===== src/rtl/bnn_pkg.sv =====
// Shared definitions for the BNN accelerator: top-level FSM encodings and image/layer sizes.
package bnn_pkg;

  typedef enum logic [2:0] {
    s_IDLE    = 3'b000,
    s_LOAD    = 3'b001,
    s_LAYER_1 = 3'b010,
    s_LAYER_2 = 3'b011,
    s_LAYER_3 = 3'b100
  } top_state_t;

  localparam int IMG_DIM     = 28;
  localparam int IMG_BITS    = IMG_DIM * IMG_DIM;
  localparam int L1_MAPS     = 8;
  localparam int L1_OUT_BITS = 1568;

endpackage


===== src/rtl/pixel_loader.sv =====
// Streams the binarized 28x28 image into the flattened pixel buffer read by layer_one.
// Optional trailing checksum byte enabled with PIXEL_LOADER_CHECKSUM_EN.
module pixel_loader
  import bnn_pkg::*;
#(
  parameter int IMG_BITS = 784,
  parameter int BYTE_W   = 8
) (
  input  logic                clk,
  input  logic                rst,
  input  logic [2:0]          state,
  input  logic [BYTE_W-1:0]   in_data,
  input  logic                in_valid,
  output logic                in_ready,
  output logic [0:IMG_BITS-1] pixels,
  output logic [6:0]          byte_count,
  output logic                load_done,
  output logic                load_error
);

  localparam int         NUM_BYTES = IMG_BITS / BYTE_W;
  localparam int         IDX_W     = $clog2(IMG_BITS);
  localparam logic [6:0] LAST_BYTE = 7'(NUM_BYTES - 1);

  typedef enum logic [1:0] {
    L_IDLE = 2'd0,
    L_FILL = 2'd1,
`ifdef PIXEL_LOADER_CHECKSUM_EN
    L_CSUM = 2'd2,
`endif
    L_DONE = 2'd3
  } load_state_t;

  load_state_t      fsm;
  load_state_t      fsm_next;
  logic             loading;
  logic             accept;
  logic             take_pixel;
  logic             clr_count;
  logic             set_done;
  logic             clr_done;
  logic [IDX_W-1:0] wr_base;

  assign loading = (state == s_LOAD);

`ifdef PIXEL_LOADER_CHECKSUM_EN
  assign in_ready = !rst && ((fsm == L_FILL) || (fsm == L_CSUM)) && loading;
`else
  assign in_ready = !rst && (fsm == L_FILL) && loading;
`endif

  assign accept  = in_valid && in_ready;
  assign wr_base = IDX_W'(byte_count) * IDX_W'(BYTE_W);

`ifdef PIXEL_LOADER_CHECKSUM_EN
  logic              take_csum;
  logic              clr_csum;
  logic [BYTE_W-1:0] csum;
`endif

  always_ff @(posedge clk) begin
    if (rst) begin
      fsm <= L_IDLE;
    end else begin
      fsm <= fsm_next;
    end
  end

  // Leaving s_LOAD mid-transfer abandons the load; the partial image is simply left behind.
  always_comb begin
    fsm_next   = fsm;
    take_pixel = 1'b0;
    clr_count  = 1'b0;
    set_done   = 1'b0;
    clr_done   = 1'b0;
`ifdef PIXEL_LOADER_CHECKSUM_EN
    take_csum  = 1'b0;
    clr_csum   = 1'b0;
`endif
    case (fsm)
      L_IDLE: begin
        if (loading) begin
          fsm_next  = L_FILL;
          clr_count = 1'b1;
`ifdef PIXEL_LOADER_CHECKSUM_EN
          clr_csum  = 1'b1;
`endif
        end
      end
      L_FILL: begin
        if (!loading) begin
          fsm_next  = L_IDLE;
          clr_count = 1'b1;
        end else if (accept) begin
          take_pixel = 1'b1;
          if (byte_count == LAST_BYTE) begin
`ifdef PIXEL_LOADER_CHECKSUM_EN
            fsm_next = L_CSUM;
`else
            fsm_next = L_DONE;
            set_done = 1'b1;
`endif
          end
        end
      end
`ifdef PIXEL_LOADER_CHECKSUM_EN
      L_CSUM: begin
        if (!loading) begin
          fsm_next  = L_IDLE;
          clr_count = 1'b1;
        end else if (accept) begin
          take_csum = 1'b1;
          set_done  = 1'b1;
          fsm_next  = L_DONE;
        end
      end
`endif
      L_DONE: begin
        if (state == s_IDLE) begin
          fsm_next  = L_IDLE;
          clr_count = 1'b1;
          clr_done  = 1'b1;
        end
      end
      default: fsm_next = L_IDLE;
    endcase
  end

  // Byte k lands MSB-first in pixels[8k +: 8] because pixels is an ascending vector.
  always_ff @(posedge clk) begin
    if (rst) begin
      pixels     <= '0;
      byte_count <= '0;
      load_done  <= 1'b0;
    end else begin
      if (clr_count) begin
        byte_count <= '0;
      end else if (take_pixel) begin
        byte_count <= byte_count + 7'd1;
      end
      if (take_pixel) begin
        pixels[wr_base +: BYTE_W] <= in_data;
      end
      if (clr_done) begin
        load_done <= 1'b0;
      end else if (set_done) begin
        load_done <= 1'b1;
      end
    end
  end

`ifdef PIXEL_LOADER_CHECKSUM_EN
  always_ff @(posedge clk) begin
    if (rst) begin
      csum       <= '0;
      load_error <= 1'b0;
    end else begin
      if (clr_csum) begin
        csum <= '0;
      end else if (take_pixel) begin
        csum <= csum ^ in_data;
      end
      if (clr_done) begin
        load_error <= 1'b0;
      end else if (take_csum) begin
        load_error <= (in_data != csum);
      end
    end
  end
`else
  assign load_error = 1'b0;
`endif

endmodule


===== config.mk =====
export PLATFORM = asap7
export DESIGN_NAME = pixel_loader
export DESIGN_NICKNAME = d
export VERILOG_FILES = /design/src/rtl/bnn_pkg.sv /design/src/rtl/pixel_loader.sv
export SDC_FILE = /design/constraint.sdc
export NUM_CORES = 1
export LEC_CHECK = 0
export ABC_CLOCK_PERIOD_IN_PS = 340
export BUFFER_PORTS_ARGS = -buffer_cell BUFx4_ASAP7_75t_R
export CORE_MARGIN = 1
export CORE_UTILIZATION = 60
export CORNER = BC
export DETAILED_ROUTE_END_ITERATION = 12
export PLACE_DENSITY = 0.86
export SLEW_MARGIN = 15
export SYNTH_ARGS = -nofsm -noshare
export SYNTH_HDL_FRONTEND = slang
export SYNTH_SLANG_ARGS = --single-unit

===== constraint.sdc =====
# times in ps, capacitances in fF
create_clock -name clk -period 340 [get_ports clk]
set_input_delay 0 -clock clk [delete_from_list [all_inputs] [get_ports clk]]
set_output_delay 0 -clock clk [all_outputs]
set_load 2 [all_outputs]

==> results of run 1 <==
-- Yosys cell counts (all sizes together), types with 29 or more instances --
library cell / n / area share (%)
AOI211: 42 / 1.4
AND3: 240 / 3.9
NAND2: 43 / 0.78
OA31: 58 / 2.3
OR3: 78 / 1.3
OA21: 60 / 1.1
AND4: 435 / 8.2
AO21: 537 / 8.7
AND2: 29 / 0.48
NOR2: 535 / 8.6
BUF: 437 / 6.5
DFFHQN: 794 / 43
INV: 803 / 6.5
OA211: 152 / 3.3
OR4: 155 / 2.9
-- repair_timing --
action | CTS | global route
hold endpoints to repair | 253 | 0
hold buffers | 44 | 0
setup buffers | 0 | 0
-- worst min-delay path by stage --
stage / start / endpoint / slack (ps) / depth (start not counted)
2_1_floorplan: rst / fsm[0]$_SDFFE_PP0P_ / 17 / 2
3_3_place_gp: rst / pixels[462]$_SDFFE_PP0P_ / 27 / 2
3_5_place_dp: rst / pixels[462]$_SDFFE_PP0P_ / 27 / 2
4_1_cts: in_data[2] / pixels[509]$_SDFFE_PP0P_ / 0.5 / 6
5_1_grt: in_data[6] / pixels[281]$_SDFFE_PP0P_ / 4 / 4
6_report: rst / pixels[277]$_SDFFE_PP0P_ / 5 / 5
-- critical path: cells and delay by family --
kind	cells	cell delay, ps
compound gates	1	18
buf+inv	6	192
simple gates	1	25
-- layout make-up --
cell class	instances	share of cell area, %
inverter	803	5.64
tap	276	1.29
tie	1	0.00699
multi-input combinational	2410	38.3
timing repair buffer	925	15.1
clock buffer	62	2.57
sequential	794	37.0
clock inverter	7	0.0908
-- logic make-up after synthesis --
group                     Yosys count
buffers and inverters            1240
other                               1
and+or+nand+nor                  1538
DFF                               794
xor gates and xnor gates            1
AOI/OAI and AO/OA                 871
-- through the flow --
| step | hold WS [ps] | area (µm²) |
|---|---|---|
| floorplan | 17.5 | 542 |
| global placement | 26.8 | 606 |
| detailed placement | 27.4 | 606 |
| CTS | 0.526 | 626 |
| global route | 3.99 | 626 |
| finish | 4.79 | 626 |
-- per-layer routing --
layer	wire length, µm	GRT usage [%]	up-vias
M1	-	-	15900
M2	5060	41.6	23100
M3	7470	35.0	4915
M4	3000	7.62	776
M5	774	4.49	10
M6	9	0.0540	2
M7	5	0.0538	-
-- power by group --
part           internal [W]  leakage [nW]  switching (W)
registers           0.00351           131    0.000000294
logic             0.0000321           281       0.000171
clock network       0.00133          16.2        0.00124
total               0.00488           429        0.00142
-- state kept, by name, summed over array words and instances, names as in the netlist --
register,count
fsm,2
byte_count,7
load_done,1
pixels,784
==> metrics.sh, run 1 <==
GRT_START_MAX_NET_PINS=169
POST_SYNTHESIS_XOR_XNOR_AREA_FRACTION_PCT=0.0296
POWER.LEAKAGE_nW=429
NUMCLOCKSINKS=794
REG2REG_FROM='fsm[0]$_SDFFE_PP0P_'
REPORT.FINAL.SLEW_VIOL_COUNT=65
AREA.SEQUENTIAL_UM2=232
WORST_EP_ARRIVAL_TIME_PS=371
FINALWEIGHTEDCONGESTION=0.615
POWER_DENSITY_OVER_CELL_AREA_nW_PER_UM2=10100
IO_PINS=808
LAYOUT_COMMON_CELLS='BUFx4_ASAP7_75t_R, INVx1_ASAP7_75t_R, DFFHQNx1_ASAP7_75t_R, AO21x1_ASAP7_75t_R, NOR2x1_ASAP7_75t_R'
BUFFERS_ON_PORTS=806
SYNTH-COMPOUND-AREA-SHARE_PCT=17.4
CLOCK-SKEW-FINAL_PS=8.26
SYNTH_CELLS=4445
WIRE_PER_INST_UM=3.09
DIE-WIDTH_UM=32.0
VIOLATED_CHECKS='max-slew violations'
WORST_SETUP_PATH_END_KIND='flop'
CPMOSTUSEDCELL='BUFx2_ASAP7_75t_R'
WORST_EP_REQUIRED_TIME_PS=403
REG2REG_END='pixels[321]$_SDFFE_PP0P_'
PLACED_CELL_COUNT=5165
DETAIL_ROUTE.WIRELENGTH_MM=16.3
WORST_SLACK_PS=31.5
WORST_SETUP_HOLD_PATH_CLK_SLEW_PS=14
DRT_DRC_VIOLATIONS_LEFT=0
CTS_TREE='done'
DPL_WORST_SLACK_PS=69.1
DIODES=0
YS_SEQ_AREA_SHARE_PCT=42.7
DIE_Y_UM=32.0
FINAL_UTIL_PCT=70.3
WORST_PATH_LARGEST_CELL_DELAY_PS=56
POSTROUTEANTENNANETS=0
CTS_BUFFERS=40
AREA_OF_THE_MAPPED_NETLIST_UM2=542
NETS=4989
SYN2LAYOUT_AREA_GROWTH_PCT=15.6
CTS.ROOT.BUFFER_CELL='BUFx8_ASAP7_75t_R'
DRT-PASS1-ITER-COUNT=5
GLOBAL_ROUTE_WIRE_LENGTH_BEFORE_REPAIR_MM=23.4
LAYOUT-DRIVE-GT1-SHARE_PCT=27.1
SETUP_TOTAL_NEG_SLACK_PS=0
SIMPLE_GATE_PORTION_OF_THE_SYNTHESIZED_AREA_PCT=26.9
FINAL_CELL_COUNT_NO_FILL=5278
YOSYS_REGISTER_BITS=794
WORSTREGTOREGCELLS=5
SYNTH_TOP_FLOP_CELL='DFFHQNx1_ASAP7_75t_R'
FINALCRITPERIODSHARE_PCT=90.7
MULTI_INPUT_AREA_UM2=240
MIN_PERIOD_PS=309
DETAIL_ROUTE.ITER0.VIOLATIONS=1414
SYN-MEAN-INSTANCE-AREA_UM2=0.122
DP_HPWL_MM=11.0
YS_ASYNC_SR_FRACTION_PCT=0
MAXCAPVIOLATIONS=0
MAX_SLEW_MARGIN_PCT=-10.1
HOLD_CLASS='input port to flop'
TIMING_HOLD_VIOLATIONS_FINAL=0
NETLIST-CELL-TYPE-COUNT=39
GRT_OVERFLOW_TOTAL=0
SYNTH_COMB_AREA_LEADER='simple AND/OR/NAND/NOR gates'
CP_CELL_SEQUENCE='BUFx2, BUFx2, BUFx12, BUFx2, BUFx6f, BUFx6f, NOR2x1, AO21x1'
CRIT_PATH_START='rst'
START_UTIL_PCT=60.9
GLOBALROUTETOTALUTIL_PCT=18.1
CRITICALPATHCATEGORY='input port to flop'
CLOCK_LATENCY_PS=74
CTS-RESIZED-GATES=0
R2R_SETUP_SLACK_PS=50
WORST_PATH_MAX_FANOUT=93
FMAX_MHz=3240
VIAS_PER_CELL=8.46
CLOCKBUFFERDEPTH=3
DIEAREA_UM2=1030
ROWS=110
FILLERS=4334
H-TREE-DEPTH=2
DESIGN.CORE.AREA_UM2=890
SYN_NETS=4459
RSZ0062_AT_GRT='false'
MOST_FREQUENT_STANDARD_CELL_IN_THE_LAYOUT_EXCLUDING_FILL_AND_TAP_CELLS='BUFx4_ASAP7_75t_R'
MAX_SLEW.WORST_PIN.SLEW_PS=352
DR_TOTAL_VIAS=44600
YS.WARNINGS.COUNT=1
FINALSETUPVIOLATIONS=0
SLOWEST_STAGE='BUFx6f_ASAP7_75t_R'
VIA_COUNT_OF_THE_FIRST_GLOBAL_ROUTING_PASS=38300
TOTAL_POWER_W=0.00629
YOSYS.AREA_SHARE.ADDER_PCT=0
VDD.IR_DROP.WORST_uV=5370
CRITPATHCAPTURE='pixels[64]$_SDFFE_PP0P_'
RUN_STATUS='finished with violations'
WORSTSETUPSTARTPOINTTYPE='input port'
(Power assumes the default switching activity.)
==> inputs of run 2 (changes only) <==
BUFFER_PORTS_ARGS = default   (was -buffer_cell BUFx4_ASAP7_75t_R)
DONT_BUFFER_PORTS = 1   (was default)
PLACE_DENSITY = 0.78   (was 0.86)
==> run 2 against run 1 <==
- the flow finishes with violations (max-slew violations, negative setup slack)
- via count shrank 8.2%
- worst hold slack gained 3.0 ps
- largest cell class unchanged
- highest routed layer unchanged
- clock skew grew 1.6 ps
- combinational power grew 6%
==> metrics.sh, run 2 (synthesis results as in run 1) <==
CTS_TREE='done'
RSZ0062_AT_GRT='false'
VIOLATED_CHECKS='max-slew violations, negative setup slack'
CTS_POST_SETUP_BUFFERS_INSERTED=0  # unchanged
PLACEMENT.CELL_AREA_UM2=526  # -13%
GLOBAL_ROUTE_WIRE_LENGTH_BEFORE_REPAIR_MM=22.1  # -5.6%
POSTROUTEANTENNANETS=0  # unchanged
MULTI_INPUT_AREA_UM2=240  # unchanged
LARGEST_REGISTER='pixels'
DETAIL_ROUTE.ITER0.VIOLATIONS=1562  # +10%
HOLD_CLASS='input port to flop'
DRT_DRC_VIOLATIONS_LEFT=0  # unchanged
HOLDWS_PS=7.76  # +2.98 ps
CRITICALPATHCATEGORY='input port to flop'
DR_TOTAL_VIAS=41000  # -8.2%
DIODES=0  # unchanged
VDD.IR_DROP.WORST_uV=5750  # +7.1%
WORST_SETUP_PATH_END_KIND='flop'
WORSTSETUPSTARTPOINTTYPE='input port'
TIMING.CRITICAL_PATH.MAX_DELAY_FAMILY='buffers and inverters'
DIE-WIDTH_UM=32.0  # unchanged
WORST_PATH_LARGEST_CELL_DELAY_PS=64  # +8 ps
REPORT.FINAL.SLEW_VIOL_COUNT=20  # -69%
IO_PINS=808  # unchanged
DRT-PASS1-ITER-COUNT=6  # +1
MIN_PERIOD_PS=367  # +58.3 ps
CLOCK-SKEW-FINAL_PS=9.84  # +1.58 ps
DIEAREA_UM2=1030  # unchanged
CLOCKBUFFERDEPTH=3  # unchanged
VIA_COUNT_OF_THE_FIRST_GLOBAL_ROUTING_PASS=34800  # -9.0%
DP_HPWL_MM=10.3  # -5.9%
MAXCAPVIOLATIONS=0  # unchanged
WORST_SETUP_HOLD_PATH_CLK_SLEW_PS=20  # +6 ps
BUFFERS_ON_PORTS=0  # -100%
NETS=4234  # -15%
LAYOUT_COMMON_CELLS='INVx1_ASAP7_75t_R, DFFHQNx1_ASAP7_75t_R, AO21x1_ASAP7_75t_R, NOR2x1_ASAP7_75t_R, AND4x1_ASAP7_75t_R'
FINAL_UTIL_PCT=61.8  # -8.6 points
MOST_FREQUENT_STANDARD_CELL_IN_THE_LAYOUT_EXCLUDING_FILL_AND_TAP_CELLS='INVx1_ASAP7_75t_R'
AREA.SEQUENTIAL_UM2=232  # unchanged
CLOCK_LATENCY_PS=76  # +2 ps
GRT_OVERFLOW_TOTAL=0  # unchanged
TIMING_HOLD_VIOLATIONS_FINAL=0  # unchanged
WORSTPATHBUFFERINVERTERCOUNT=7  # +1
CPMOSTUSEDCELL='BUFx2_ASAP7_75t_R'
DESIGN.CORE.AREA_UM2=890  # unchanged
WORST_EP_REQUIRED_TIME_PS=400  # -2 ps
FINISH.INSTANCE_AREA_UM2=550  # -12%
MAX_SLEW.WORST_PIN.SLEW_PS=327  # -25.3 ps
POWER_DENSITY_OVER_CELL_AREA_nW_PER_UM2=11500  # +14%
POWER.LEAKAGE_nW=348  # -19%
DETAIL_ROUTE.WIRELENGTH_MM=15.7  # -4.0%
WORST_EP_ARRIVAL_TIME_PS=427  # +56 ps
CP_CELL_SEQUENCE='BUFx2, BUFx2, BUFx2, BUFx2, BUFx16f, BUFx24, BUFx24, NOR2x1, AO21x1'
NUMCLOCKSINKS=794  # unchanged
DIE_Y_UM=32.0  # unchanged
FMAX_MHz=2730  # -16%
FINALWEIGHTEDCONGESTION=0.601  # -2.3%
WORST_PATH_MAX_FANOUT=109  # +17%
GLOBALROUTETOTALUTIL_PCT=17.2  # -0.87 points
LARGEST_REGISTERS='pixels: 784 flops, byte_count: 7 flops, fsm: 2 flops'
H-TREE-DEPTH=2  # unchanged
LARGEST_REGISTER_FF_COUNT=784  # unchanged
FINALCRITPERIODSHARE_PCT=108  # +17 points
CTS.ROOT.BUFFER_CELL='BUFx8_ASAP7_75t_R'
WIRE_PER_INST_UM=3.47  # +12%
CTS_BUFFERS=41  # +2.5%
START_UTIL_PCT=60.9  # unchanged
WORST_SLACK_PS=-26.8  # -58.3 ps
DPL_WORST_SLACK_PS=55.2  # -13.9 ps
VIAS_PER_CELL=9.06  # +7.2%
CTS-RESIZED-GATES=0  # unchanged
RUN_STATUS='finished with violations'
MAX_SLEW_MARGIN_PCT=-2.20  # +7.9 points
LAYOUT-DRIVE-GT1-SHARE_PCT=14.1  # -13 points
SLOWEST_STAGE='BUFx24_ASAP7_75t_R'
FILLERS=4480  # +3.4%
FINALSETUPVIOLATIONS=64  # +64
ROWS=110  # unchanged
GRT_START_MAX_NET_PINS=200  # +18%
SYN2LAYOUT_AREA_GROWTH_PCT=1.53
SETUP_TOTAL_NEG_SLACK_PS=-1144  # -1144 ps
[run 2: cell count changes in the layout (fill, tap and decap cells not counted)]
cell | before | now
BUFx4_ASAP7_75t_R | 805 | 0
BUFx2_ASAP7_75t_R | 51 | 84
BUFx3_ASAP7_75t_R | 43 | 55
BUFx24_ASAP7_75t_R | 5 | 10
BUFx12_ASAP7_75t_R | 6 | 4
BUFx16f_ASAP7_75t_R | 36 | 38
BUFx6f_ASAP7_75t_R | 30 | 28
INVx3_ASAP7_75t_R | 8 | 6
INVx5_ASAP7_75t_R | 2 | 0
CKINVDCx11_ASAP7_75t_R | 0 | 1
CKINVDCx6p67_ASAP7_75t_R | 0 | 1
INVx6_ASAP7_75t_R | 0 | 1
[run 2: timing repair]
| action | in CTS | in global routing |
|---|---|---|
| endpoints found under the hold margin | 535 | 1 |
| endpoints found under the setup margin | 0 | 0 |
| hold buffers | 76 | 1 |
[run 2: power by group]
group	switching, W	internal (W)
combinational	0.000174	0.0000432
clock	0.00125	0.00132
sequential	0.000000279	0.00351
[run 2: through the flow]
stage                     total power, W  instances
after CTS                        0.00628       4515
final                            0.00630       4520
after global placement           0.00380       4372
after detailed placement         0.00380       4372
after floorplan                  0.00380       4445
after global routing             0.00637       4520
[run 2: worst register-to-register path, stage delays in order, from the launching register on]
cell and delay [ps]:
DFFHQNx1_ASAP7_75t_R 69, INVx3_ASAP7_75t_R 36, AND2x2_ASAP7_75t_R 46, BUFx6f_ASAP7_75t_R 44
AND4x1_ASAP7_75t_R 82, AO21x1_ASAP7_75t_R 12
[run 2: area by class of cell]
type	count	share of cell area (%)
tie cells	1	0.00795
multi-input cells	2410	43.6
flip-flops and latches	794	42.1
clock buffers	61	2.89
inverters	803	6.42
clock inverters	6	0.194
well taps	276	1.46
repair buffers	169	3.31
[run 2: layer usage]
| metal | vias to the layer above | global-route usage [%] | routed length, µm | part of all wire, % |
|---|---|---|---|---|
| M1 | 14400 | - | - | - |
| M2 | 21700 | 39.4 | 5230 | 33 |
| M3 | 4223 | 32.7 | 7090 | 45 |
| M7 | - | 0.0430 | 4 | 0.026 |
| M6 | 6 | 0 | 5 | 0.032 |
| M5 | 14 | 4.25 | 718 | 4.6 |
| M4 | 691 | 8.25 | 2630 | 17 |
[run 2: final timing paths]
check                           cells past startpoint                        from                  endpoint  slack [ps]
worst max-delay path                                9                         rst   pixels[58]$_SDFFE_PP0P_         -27
worst min-delay path                                5                  in_data[2]  pixels[269]$_SDFFE_PP0P_           8
worst max register to register                      5  byte_count[1]$_SDFFE_PP0P_  pixels[660]$_SDFFE_PP0P_          38
worst min register to register                      1    pixels[461]$_SDFFE_PP0P_  pixels[461]$_SDFFE_PP0P_          41
==> inputs of run 3 (changes only) <==
ABC_CLOCK_PERIOD_IN_PS = 410   (was 340)
CELL_PAD_IN_SITES_DETAIL_PLACEMENT = 2   (was default)
CELL_PAD_IN_SITES_GLOBAL_PLACEMENT = 2   (was default)
CORE_UTILIZATION = 40   (was 60)
PLACE_DENSITY = default   (was 0.78)
PLACE_DENSITY_LB_ADDON = 0.1   (was default)
clock period = 410 ps   (was 340 ps; I/O delays follow)
==> run 3 against run 2 <==
- flip-flop and latch count stayed put
- critical endpoint is now pixels[455]$_SDFFE_PP0P_
- highest routed layer unchanged
- non-clock buffer count shrank 15
- worst hold slack gained 0.88 ps
- combinational power fell by 15%
- first-iteration DRC count is 41% lower
- the flow now finishes without violations
- total power is 13% lower
- worst setup slack improved by 120 ps
- utilization fell by 21 points
- clock skew rose by 0.28 ps
==> metrics.sh, run 3 (synthesis results as in run 1) <==
RUN_STATUS='complete, no violations'
MIN-DELAY-START='in_data[7]'
LARGEST_REGISTER='pixels'
ROUTE.LAYER.M2.WL_MM=7.50  # +43%
CTS_BUFFERS=44  # +7.3%
VDD.IR_DROP.WORST_uV=3790  # -34%
MAX_SLEW_MARGIN_PCT=19.0  # +21 points
DESIGN.CORE.AREA_UM2=1350  # +52%
GLOBAL_ROUTE_WIRE_LENGTH_BEFORE_REPAIR_MM=26.1  # +18%
START_UTIL_PCT=40.1  # -21 points
GRT_START_MAX_NET_PINS=144  # -28%
WORST_SETUP_PATH_END_KIND='flop'
FINALWEIGHTEDCONGESTION=0.579  # -3.6%
POWER_DENSITY_OVER_CELL_AREA_nW_PER_UM2=9910  # -13%
REG2REG_FROM='fsm[1]$_SDFFE_PP0P_'
H-TREE-DEPTH=2  # unchanged
TIMING_HOLD_VIOLATIONS_FINAL=0  # unchanged
MAX_SLEW.WORST_PIN.SLEW_PS=259  # -67.9 ps
HOLDWS_PS=8.64  # +0.877 ps
CRITICALPATHCATEGORY='flop to flop'
CTS_TREE='done'
DIEAREA_UM2=1510  # +47%
WORST_SETUP_HOLD_PATH_CLK_SLEW_PS=18  # -3 ps
DETAIL_ROUTE.ITER0.VIOLATIONS=929  # -41%
CLOCK_LATENCY_PS=80  # +4 ps
HOLD_CLASS='input port to flop'
NETS=4222  # -0.28%
ROWS=136  # +24%
DETAIL_ROUTE.WIRELENGTH_MM=18.8  # +20%
REPORT.FINAL.SLEW_VIOL_COUNT=0  # -100%
FINALCRITPERIODSHARE_PCT=76.8
DP_HPWL_MM=12.2  # +18%
LAYOUT-DRIVE-GT1-SHARE_PCT=14.1  # -0.040 points
WORST_EP_REQUIRED_TIME_PS=483  # +83 ps
DRT_DRC_VIOLATIONS_LEFT=0  # unchanged
CTS.ROOT.BUFFER_CELL='BUFx8_ASAP7_75t_R'
LARGEST_REGISTERS='pixels: 784 flops, byte_count: 7 flops, fsm: 2 flops'
SETUP_TOTAL_NEG_SLACK_PS=0  # +1144 ps
GRT_OVERFLOW_TOTAL=0  # unchanged
DIE_Y_UM=38.8  # +21%
NUMCLOCKSINKS=794  # unchanged
DRT-PASS1-ITER-COUNT=4  # -2
VIAS_PER_CELL=8.93  # -1.4%
MAXCAPVIOLATIONS=0  # unchanged
ROUTED-WL-M3_MM=8.38  # +18%
POSTROUTEANTENNANETS=0  # unchanged
MIN_PERIOD_PS=315
SYN2LAYOUT_AREA_GROWTH_PCT=1.85
FINALSETUPVIOLATIONS=0  # -100%
DIE-WIDTH_UM=38.8  # +21%
LAYOUT_COMMON_CELLS='INVx1_ASAP7_75t_R, DFFHQNx1_ASAP7_75t_R, AO21x1_ASAP7_75t_R, NOR2x1_ASAP7_75t_R, AND4x1_ASAP7_75t_R'
GLOBALROUTETOTALUTIL_PCT=14.2  # -3.0 points
WORST_EP_ARRIVAL_TIME_PS=388  # -39 ps
MOST_FREQUENT_STANDARD_CELL_IN_THE_LAYOUT_EXCLUDING_FILL_AND_TAP_CELLS='INVx1_ASAP7_75t_R'
FMAX_MHz=3180
FILLERS=8271  # +85%
LARGEST_REGISTER_FF_COUNT=784  # unchanged
M4_LENGTH_MM=2.27  # -14%
DIODES=0  # unchanged
WORST_PATH_MAX_FANOUT=53  # -51%
CLOCK-SKEW-FINAL_PS=10.1  # +0.284 ps
VIA_COUNT_OF_THE_FIRST_GLOBAL_ROUTING_PASS=36500  # +4.6%
CRIT_PATH_START='fsm[1]$_SDFFE_PP0P_'
POWER.LEAKAGE_nW=347  # -0.37%
BUFFERS_ON_PORTS=0  # unchanged
UPPERMOST_METAL_LAYER_OCCUPIED_BY_SIGNAL_NETS='M7'
WORSTSETUPSTARTPOINTTYPE='flop'
DR_TOTAL_VIAS=40900  # -0.066%
TOTAL_POWER_W=0.00547  # -13%
CLOCKBUFFERDEPTH=3  # unchanged
IO_PINS=808  # unchanged
RSZ0062_AT_GRT='false'
WIRE_PER_INST_UM=4.10  # +18%
[run 3: changes by cell type in the layout (fill, tap and decap cells not counted)]
cell and change:
BUFx24_ASAP7_75t_R -3, INVx8_ASAP7_75t_R +1, INVx5_ASAP7_75t_R +3, BUFx4f_ASAP7_75t_R +1, BUFx12_ASAP7_75t_R +4, CKINVDCx11_ASAP7_75t_R -1
CKINVDCx6p67_ASAP7_75t_R -1, BUFx8_ASAP7_75t_R +2, BUFx16f_ASAP7_75t_R +5, BUFx3_ASAP7_75t_R -14, BUFx6f_ASAP7_75t_R -5, BUFx2_ASAP7_75t_R +4
INVx6_ASAP7_75t_R -1, INVx3_ASAP7_75t_R +3
[run 3: final cells by class]
| class | count | area (µm²) | share of cell area (%) |
|---|---|---|---|
| Sequential cell | 794 | 232 | 42.0 |
| Clock inverter | 10 | 0.889 | 0.161 |
| Clock buffer | 70 | 18.2 | 3.30 |
| Tie cell | 1 | 0.0437 | 0.00793 |
| Multi-Input combinational cell | 2410 | 240 | 43.5 |
| Tap cell | 341 | 9.94 | 1.80 |
| Timing Repair Buffer | 154 | 15.9 | 2.88 |
| Inverter | 803 | 35.3 | 6.40 |
[run 3: path summary, 6_finish.rpt]
kind	to	slack [ps]	cells after the start
worst max register to register	pixels[455]$_SDFFE_PP0P_	95	7
worst min-delay path	pixels[432]$_SDFFE_PP0P_	9	5
worst max-delay path	pixels[455]$_SDFFE_PP0P_	95	7
worst min register to register	pixels[465]$_SDFFE_PP0P_	40	1
[run 3: worst max-delay path, stage by stage (launching register included)]
cell	delay, ps
DFFHQNx1_ASAP7_75t_R	54
NAND2x1_ASAP7_75t_R	25
OR3x4_ASAP7_75t_R	38
INVx4_ASAP7_75t_R	39
BUFx6f_ASAP7_75t_R	33
NAND2x2_ASAP7_75t_R	40
AOI211x1_ASAP7_75t_R	22
BUFx2_ASAP7_75t_R	18
[run 3: repair_timing]
action	CTS	global route
setup buffers	0	0
endpoints found under the hold margin	663	4
hold buffers	82	1
setup endpoints to repair	0	0
[run 3: per-layer routing]
metal	vias up	track usage, %
M3	2552	26.8
M2	23500	33.2
M4	547	7.20
M7	-	0
M5	4	2.87
M6	2	0
M1	14300	-
[run 3: power breakdown]
group	switching (W)	internal, W
sequential	0.000000278	0.00291
combinational	0.000150	0.0000343
clock	0.00111	0.00126
[run 3: metrics by stage]
stage / cell area, µm² / worst slack (ps) / instances / utilization, %
2_1_floorplan: 542 / 209 / 4445 / -
3_3_place_gp: 525 / 112 / 4417 / 38.9
3_5_place_dp: 525 / 114 / 4417 / 38.9
4_1_cts: 551 / 108 / 4579 / 40.8
5_1_grt: 552 / 92.0 / 4583 / 40.9
6_report: 552 / 95.1 / 4583 / 40.9
